<file path="config.mk">
export PLATFORM = asap7
export DESIGN_NAME = instr_fetch_unit
export DESIGN_NICKNAME = d
export VERILOG_FILES = /design/src/rtl/fetch_pkg.sv /design/src/rtl/fetch_timer.sv /design/src/rtl/instr_fetch_unit.sv
export SDC_FILE = /design/constraint.sdc
export NUM_CORES = 1
export LEC_CHECK = 0
export ABC_CLOCK_PERIOD_IN_PS = 950
export BUFFER_PORTS_ARGS = -buffer_cell BUFx2_ASAP7_75t_R
export CAP_MARGIN = 20
export CORE_MARGIN = 1.2
export CORE_UTILIZATION = 35
export CORNER = WC
export CTS_CLUSTER_SIZE = 20
export DETAILED_ROUTE_END_ITERATION = 8
export GPL_TIMING_DRIVEN = 0
export PLACE_DENSITY = 0.66
export SLEW_MARGIN = 10
export SYNTH_ARGS = -nofsm -noshare
export SYNTH_HDL_FRONTEND = slang
export SYNTH_HIERARCHICAL = 1
export SYNTH_MINIMUM_KEEP_SIZE = 0
export SYNTH_SLANG_ARGS = --single-unit
</file>
<file path="constraint.sdc">
# times in ps, capacitances in fF
create_clock -name clk -period 950 [get_ports clk]
set_input_delay 190 -clock clk [delete_from_list [all_inputs] [get_ports clk]]
set_output_delay 190 -clock clk [all_outputs]
set_load 10 [all_outputs]
</file>
<file path="src/rtl/fetch_pkg.sv">
// Shared types and constants for the instruction fetch unit.
// Holds the fetch FSM state encoding and the opcode field layout used
// by the optional halt-opcode detection (HALT_DETECT_EN).
package fetch_pkg;

   typedef enum logic [2:0] {
      S_IDLE,
      S_REQ,
      S_WAIT,
      S_LOAD,
      S_START,
      S_EXEC,
      S_HALT
   } fetch_state_t;

   localparam int OPC_MSB = 15;
   localparam int OPC_LSB = 13;
   localparam logic [2:0] OPC_HALT = 3'b111;

   // True when the instruction word carries the halt opcode.
   function automatic logic is_halt_opcode(input logic [15:0] word);
      return (word[OPC_MSB:OPC_LSB] == OPC_HALT);
   endfunction

endpackage

</file>
<file path="src/rtl/fetch_timer.sv">
// Counts cycles spent waiting for instruction memory read data.
// done is raised during the MAX_WAIT-th consecutive enabled cycle, so the
// owner can leave on that same clock edge.
module fetch_timer #(
   parameter int MAX_WAIT = 15
) (
   input  logic clk,
   input  logic reset,
   input  logic clr,
   input  logic en,
   output logic done
);

   localparam int CW = $clog2(MAX_WAIT + 1);

   logic [CW-1:0] count;

   // Wait-cycle counter: cleared on request, advances while enabled.
   always_ff @(posedge clk or negedge reset) begin
      if (!reset) begin
         count <= '0;
      end else if (clr) begin
         count <= '0;
      end else if (en && !done) begin
         count <= count + 1'b1;
      end
   end

   assign done = en && (count == CW'(MAX_WAIT - 1));

endmodule

</file>
<file path="src/rtl/instr_fetch_unit.sv">
// Instruction fetch unit: owns the program counter, reads 16-bit words
// from instruction memory and hands each one to the cpu with a load
// pulse followed by a start pulse, then waits for the cpu to finish.
// A branch target written during execution redirects the next fetch.
// Optional feature macro: HALT_DETECT_EN (halt opcode stops fetching).
module instr_fetch_unit #(
   parameter int ADDR_W   = 9,
   parameter int RESET_PC = 0,
   parameter int MAX_WAIT = 15
) (
   input  logic              clk,
   input  logic              reset,
   input  logic              run,
   output logic [ADDR_W-1:0] mem_addr,
   output logic              mem_rd,
   input  logic [15:0]       mem_rdata,
   input  logic              mem_rvalid,
   output logic [15:0]       ir_out,
   output logic              ir_load,
   output logic              cpu_s,
   input  logic              cpu_w,
   input  logic              pc_wr,
   input  logic [ADDR_W-1:0] pc_wdata,
   output logic [ADDR_W-1:0] pc,
   output logic              halted,
   output logic              fetch_err
);

   import fetch_pkg::*;

   fetch_state_t      state;
   logic              busy_seen;
   logic              pend_valid;
   logic [ADDR_W-1:0] pend_pc;
   logic              timer_clr;
   logic              timer_en;
   logic              timer_done;

   assign mem_addr  = pc;
   assign timer_en  = (state == S_WAIT);
   assign timer_clr = (state != S_WAIT) || mem_rvalid;

   fetch_timer #(
      .MAX_WAIT(MAX_WAIT)
   ) u_timer (
      .clk  (clk),
      .reset(reset),
      .clr  (timer_clr),
      .en   (timer_en),
      .done (timer_done)
   );

   // Fetch sequencer with registered strobes; the strobe for a state is
   // set on the edge that enters it so it is high for exactly that cycle.
   always_ff @(posedge clk or negedge reset) begin
      if (!reset) begin
         state      <= S_IDLE;
         pc         <= ADDR_W'(RESET_PC);
         ir_out     <= '0;
         mem_rd     <= 1'b0;
         ir_load    <= 1'b0;
         cpu_s      <= 1'b0;
         halted     <= 1'b0;
         fetch_err  <= 1'b0;
         busy_seen  <= 1'b0;
         pend_valid <= 1'b0;
         pend_pc    <= '0;
      end else begin
         mem_rd  <= 1'b0;
         ir_load <= 1'b0;
         cpu_s   <= 1'b0;
         case (state)
            S_IDLE: begin
               if (run && cpu_w) begin
                  state  <= S_REQ;
                  mem_rd <= 1'b1;
               end
            end
            S_REQ: begin
               state <= S_WAIT;
            end
            S_WAIT: begin
               if (mem_rvalid) begin
                  ir_out <= mem_rdata;
`ifdef HALT_DETECT_EN
                  if (is_halt_opcode(mem_rdata)) begin
                     state  <= S_HALT;
                     halted <= 1'b1;
                  end else begin
                     pc      <= pc + 1'b1;
                     state   <= S_LOAD;
                     ir_load <= 1'b1;
                  end
`else
                  pc      <= pc + 1'b1;
                  state   <= S_LOAD;
                  ir_load <= 1'b1;
`endif
               end else if (timer_done) begin
                  fetch_err <= 1'b1;
                  halted    <= 1'b1;
                  state     <= S_HALT;
               end
            end
            S_LOAD: begin
               state <= S_START;
               cpu_s <= 1'b1;
            end
            S_START: begin
               state      <= S_EXEC;
               busy_seen  <= 1'b0;
               pend_valid <= 1'b0;
            end
            S_EXEC: begin
               if (!cpu_w) begin
                  busy_seen <= 1'b1;
               end
               if (pc_wr) begin
                  pend_valid <= 1'b1;
                  pend_pc    <= pc_wdata;
               end
               if (busy_seen && cpu_w) begin
                  if (pc_wr) begin
                     pc <= pc_wdata;
                  end else if (pend_valid) begin
                     pc <= pend_pc;
                  end
                  if (run) begin
                     state  <= S_REQ;
                     mem_rd <= 1'b1;
                  end else begin
                     state <= S_IDLE;
                  end
               end
            end
            S_HALT: begin
               state  <= S_HALT;
               halted <= 1'b1;
            end
            default: begin
               state <= S_IDLE;
            end
         endcase
      end
   end

endmodule
</file>
==> qor.yml <==
status:
  status: "complete, no violations"
cells_and_area:
  area_delta_synth_final_pct: 27.7
  final_nets: 433
  layout_common_cells: "91 x BUFx2, 48 x DFFASRHQNx1, 48 x TIEHIx1"
  fin_area_um2: 48.2
  final_common_cell: "BUFx2"
  antenna_cells: 0
  fin_util: 0.468
  layout-drive-gt1-share: 0.345
clocking:
  cts_made_buffers: 5
  cts_buffer_depth: 2
  cts_tree: "built"
  path_clk_slew_ps: 67
  htree_levels: 2
  cts_setup_buffers: 0
  insertion_delay_ps: 84
  cts.sinks: 48
  clockRootBuffer: "BUFx2"
  cts_resized: 0
  cts_hold_buf: 0
detailed_routing:
  vias: 2830
  ant_nets: 0
  wl_per_cell_um: 1.60
  drc_errors: 0
  wl_m4_um: 70
  drt-m2-wl_um: 338
  first_iter_violations: 76
  drt_pre_antenna_iters: 4
  viasPerCell: 5.93
  wl_m3_um: 325
  wl_um: 765
setup_path:
  arrival_ps: 347
  crit_path_top_delay_cell: "DFFASRHQNx1"
  critPathMaxStageDelay_ps: 126
  r2r_slack_ps: 516
  crit_family: "buffers and inverters"
  crit_type: "flop to primary output"
  cp_num_cells: 3
  startpoint: "mem_addr[0]$_DFFE_PN0P_"
  cp_common_cell: "BUFx2"
  crit_path_end: "pc[0]"
  reg2reg_from: "state[1]$_DFFE_PN0P_"
  crit_fanout: 5
  reg2regPathDepth: 7
  crit_required_ps: 760
  startpoint_type: "flop"
  critPathCaptureType: "primary output"
  cp.buffers_inverters: 3
  regToRegEndpoint: "state[0]$_DFFE_PN0P_"
  path_cells: "INVx1 > BUFx2 > BUFx2"
logic_synthesis:
  syn_area_um2: 37.7
  synthAdderAreaFrac: 0
  yosysWarnings: 33
  synth-xor-area-share: 0.00889
  synth_cell_types: 30
  synth_comb_area_leader: "compound AO/OA/AOI/OAI gates"
  synth_simple_gate_area_frac: 0.189
  ys_seq_area_frac: 0.482
  synthCells: 279
  synth_compound_area_frac: 0.207
  synth.avg_cell_area_um2: 0.135
  synth-seq-cells: 48
power:
  vdd_drop_max_mv: 2.32
  cellPowerDensity_mw_per_mm2: 6040
  leakagePower_uw: 0.451
floorplan:
  row_count: 37
  die_h_um: 12.8
  initial_utilization: 0.366
  coreArea_um2: 103
  die_area_um2: 163
  dieWidth_um: 12.8
  pin_count: 70
global_routing:
  grt_pass1_wl_um: 1260
  grt_max_degree: 27
  overflow: 0
  grt_pass1_vias: 2642
  grt_use_total: 0.0579
placement:
  gp_congestion: 0.537
  placed_cell_area_um2: 47.5
  place_hpwl_um: 602
  port_buffers: 68
sta:
  fin_crit_sh: 0.565
  clock.fmax_ghz: 1.86
  slew_violations: 0
  post-route-min-period_ps: 537
  finalSetupViolations: 0
  finClkSkew_ps: 9.28
  setup_tns_ps: 0
  rsz0062_at_grt: "no"
  whs_ps: 78.2
  worst_pin_slew_ps: 92.9
  hold_viol_final: 0
  slew_headroom: 0.710
min_path:
  hold_class: "flop to flop"
job:
  drv_cap: 0
==> registers in the layout (all words and copies together) (netlist names), 3 cells and up <==
| signal | flops |
|---|---|
| ir_out | 16 |
| mem_addr | 9 |
| pend_pc | 9 |
| u_timer/count | 4 |
| state | 3 |
==> cell families (layout without fill, tap and decap cells) <==
group	Yosys count	after routing
simple gates	79	79
compound gates	77	77
buf+inv	71	149
flops	48	48
other cells	2	48
xor+xnor	2	2
==> routing by layer <==
metal | vias up | share of wire | track usage
M3 | 168 | 0.42 | 0.102
M6 | 0 | 0 | 0
M1 | 1099 | - | -
M5 | 0 | 0.042 | 0.0194
M4 | 29 | 0.092 | 0.0196
M7 | - | 0 | 0
M2 | 1534 | 0.44 | 0.145
==> worst min path at each step <==
stage                                        to                   from  cells after the start  slack, ps
after detailed placement  fetch_err$_DFFE_PN0P_  fetch_err$_DFFE_PN0P_                      1         82
after global placement    fetch_err$_DFFE_PN0P_  fetch_err$_DFFE_PN0P_                      1         82
after floorplan           fetch_err$_DFFE_PN0P_  fetch_err$_DFFE_PN0P_                      1         78
final                     fetch_err$_DFFE_PN0P_  fetch_err$_DFFE_PN0P_                      1         78
after global routing      fetch_err$_DFFE_PN0P_  fetch_err$_DFFE_PN0P_                      1         83
after CTS                 fetch_err$_DFFE_PN0P_  fetch_err$_DFFE_PN0P_                      1         80
==> through the flow <==
stage / std cells / setup slack [ps] / power, uW
5_1_grt: 477 / 391 / 302
4_1_cts: 477 / 408 / 293
2_1_floorplan: 325 / 463 / 238
3_5_place_dp: 469 / 448 / 270
6_report: 477 / 413 / 291
3_3_place_gp: 467 / 451 / 268
==> power breakdown <==
part	internal (uW)	switching [uW]
Combinational	65.2	114
Sequential	73.2	14.6
Clock	8.89	14.5
==> cell type report <==
cell class                      instances  area [um2]
Sequential cell                        48        18.2
Inverter                               46        2.08
Clock inverter                          1      0.0729
Tap cell                               74        2.16
Tie cell                               48        2.10
Timing Repair Buffer                   70        5.55
Multi-Input combinational cell        158        15.3
Buffer                                 25        2.10
Clock buffer                            7       0.642
Fill cell                             569        54.9
==> Yosys cell counts <==
library cell / number / area, um2
OR5x1: 2 / 0.233
AOI211x1: 1 / 0.175
BUFx6f: 3 / 0.437
TIEHIx1: 2 / 0.0875
INVx4: 1 / 0.0875
OR3x1: 10 / 0.875
DFFASRHQNx1: 48 / 18.2
AND3x1: 6 / 0.525
OAI21x1: 3 / 0.350
XOR2x2: 1 / 0.160
INVx1: 43 / 1.88
AND5x1: 2 / 0.233
AND2x2: 3 / 0.262
OR4x1: 2 / 0.204
AOI22x1: 2 / 0.292
BUFx2: 18 / 1.31
AND4x1: 5 / 0.510
BUFx3: 4 / 0.350
AO221x1: 2 / 0.292
AO21x1: 39 / 3.41
AO32x1: 4 / 0.467
OA21x2: 17 / 1.74
NOR2x1: 23 / 2.01
AO22x2: 1 / 0.146
INVx2: 2 / 0.117
OA211x2: 4 / 0.467
XNOR2x1: 1 / 0.175
OR2x2: 7 / 0.612
AOI21x1: 4 / 0.467
NAND2x1: 19 / 1.66
Power figures use the tool's default switching activity.
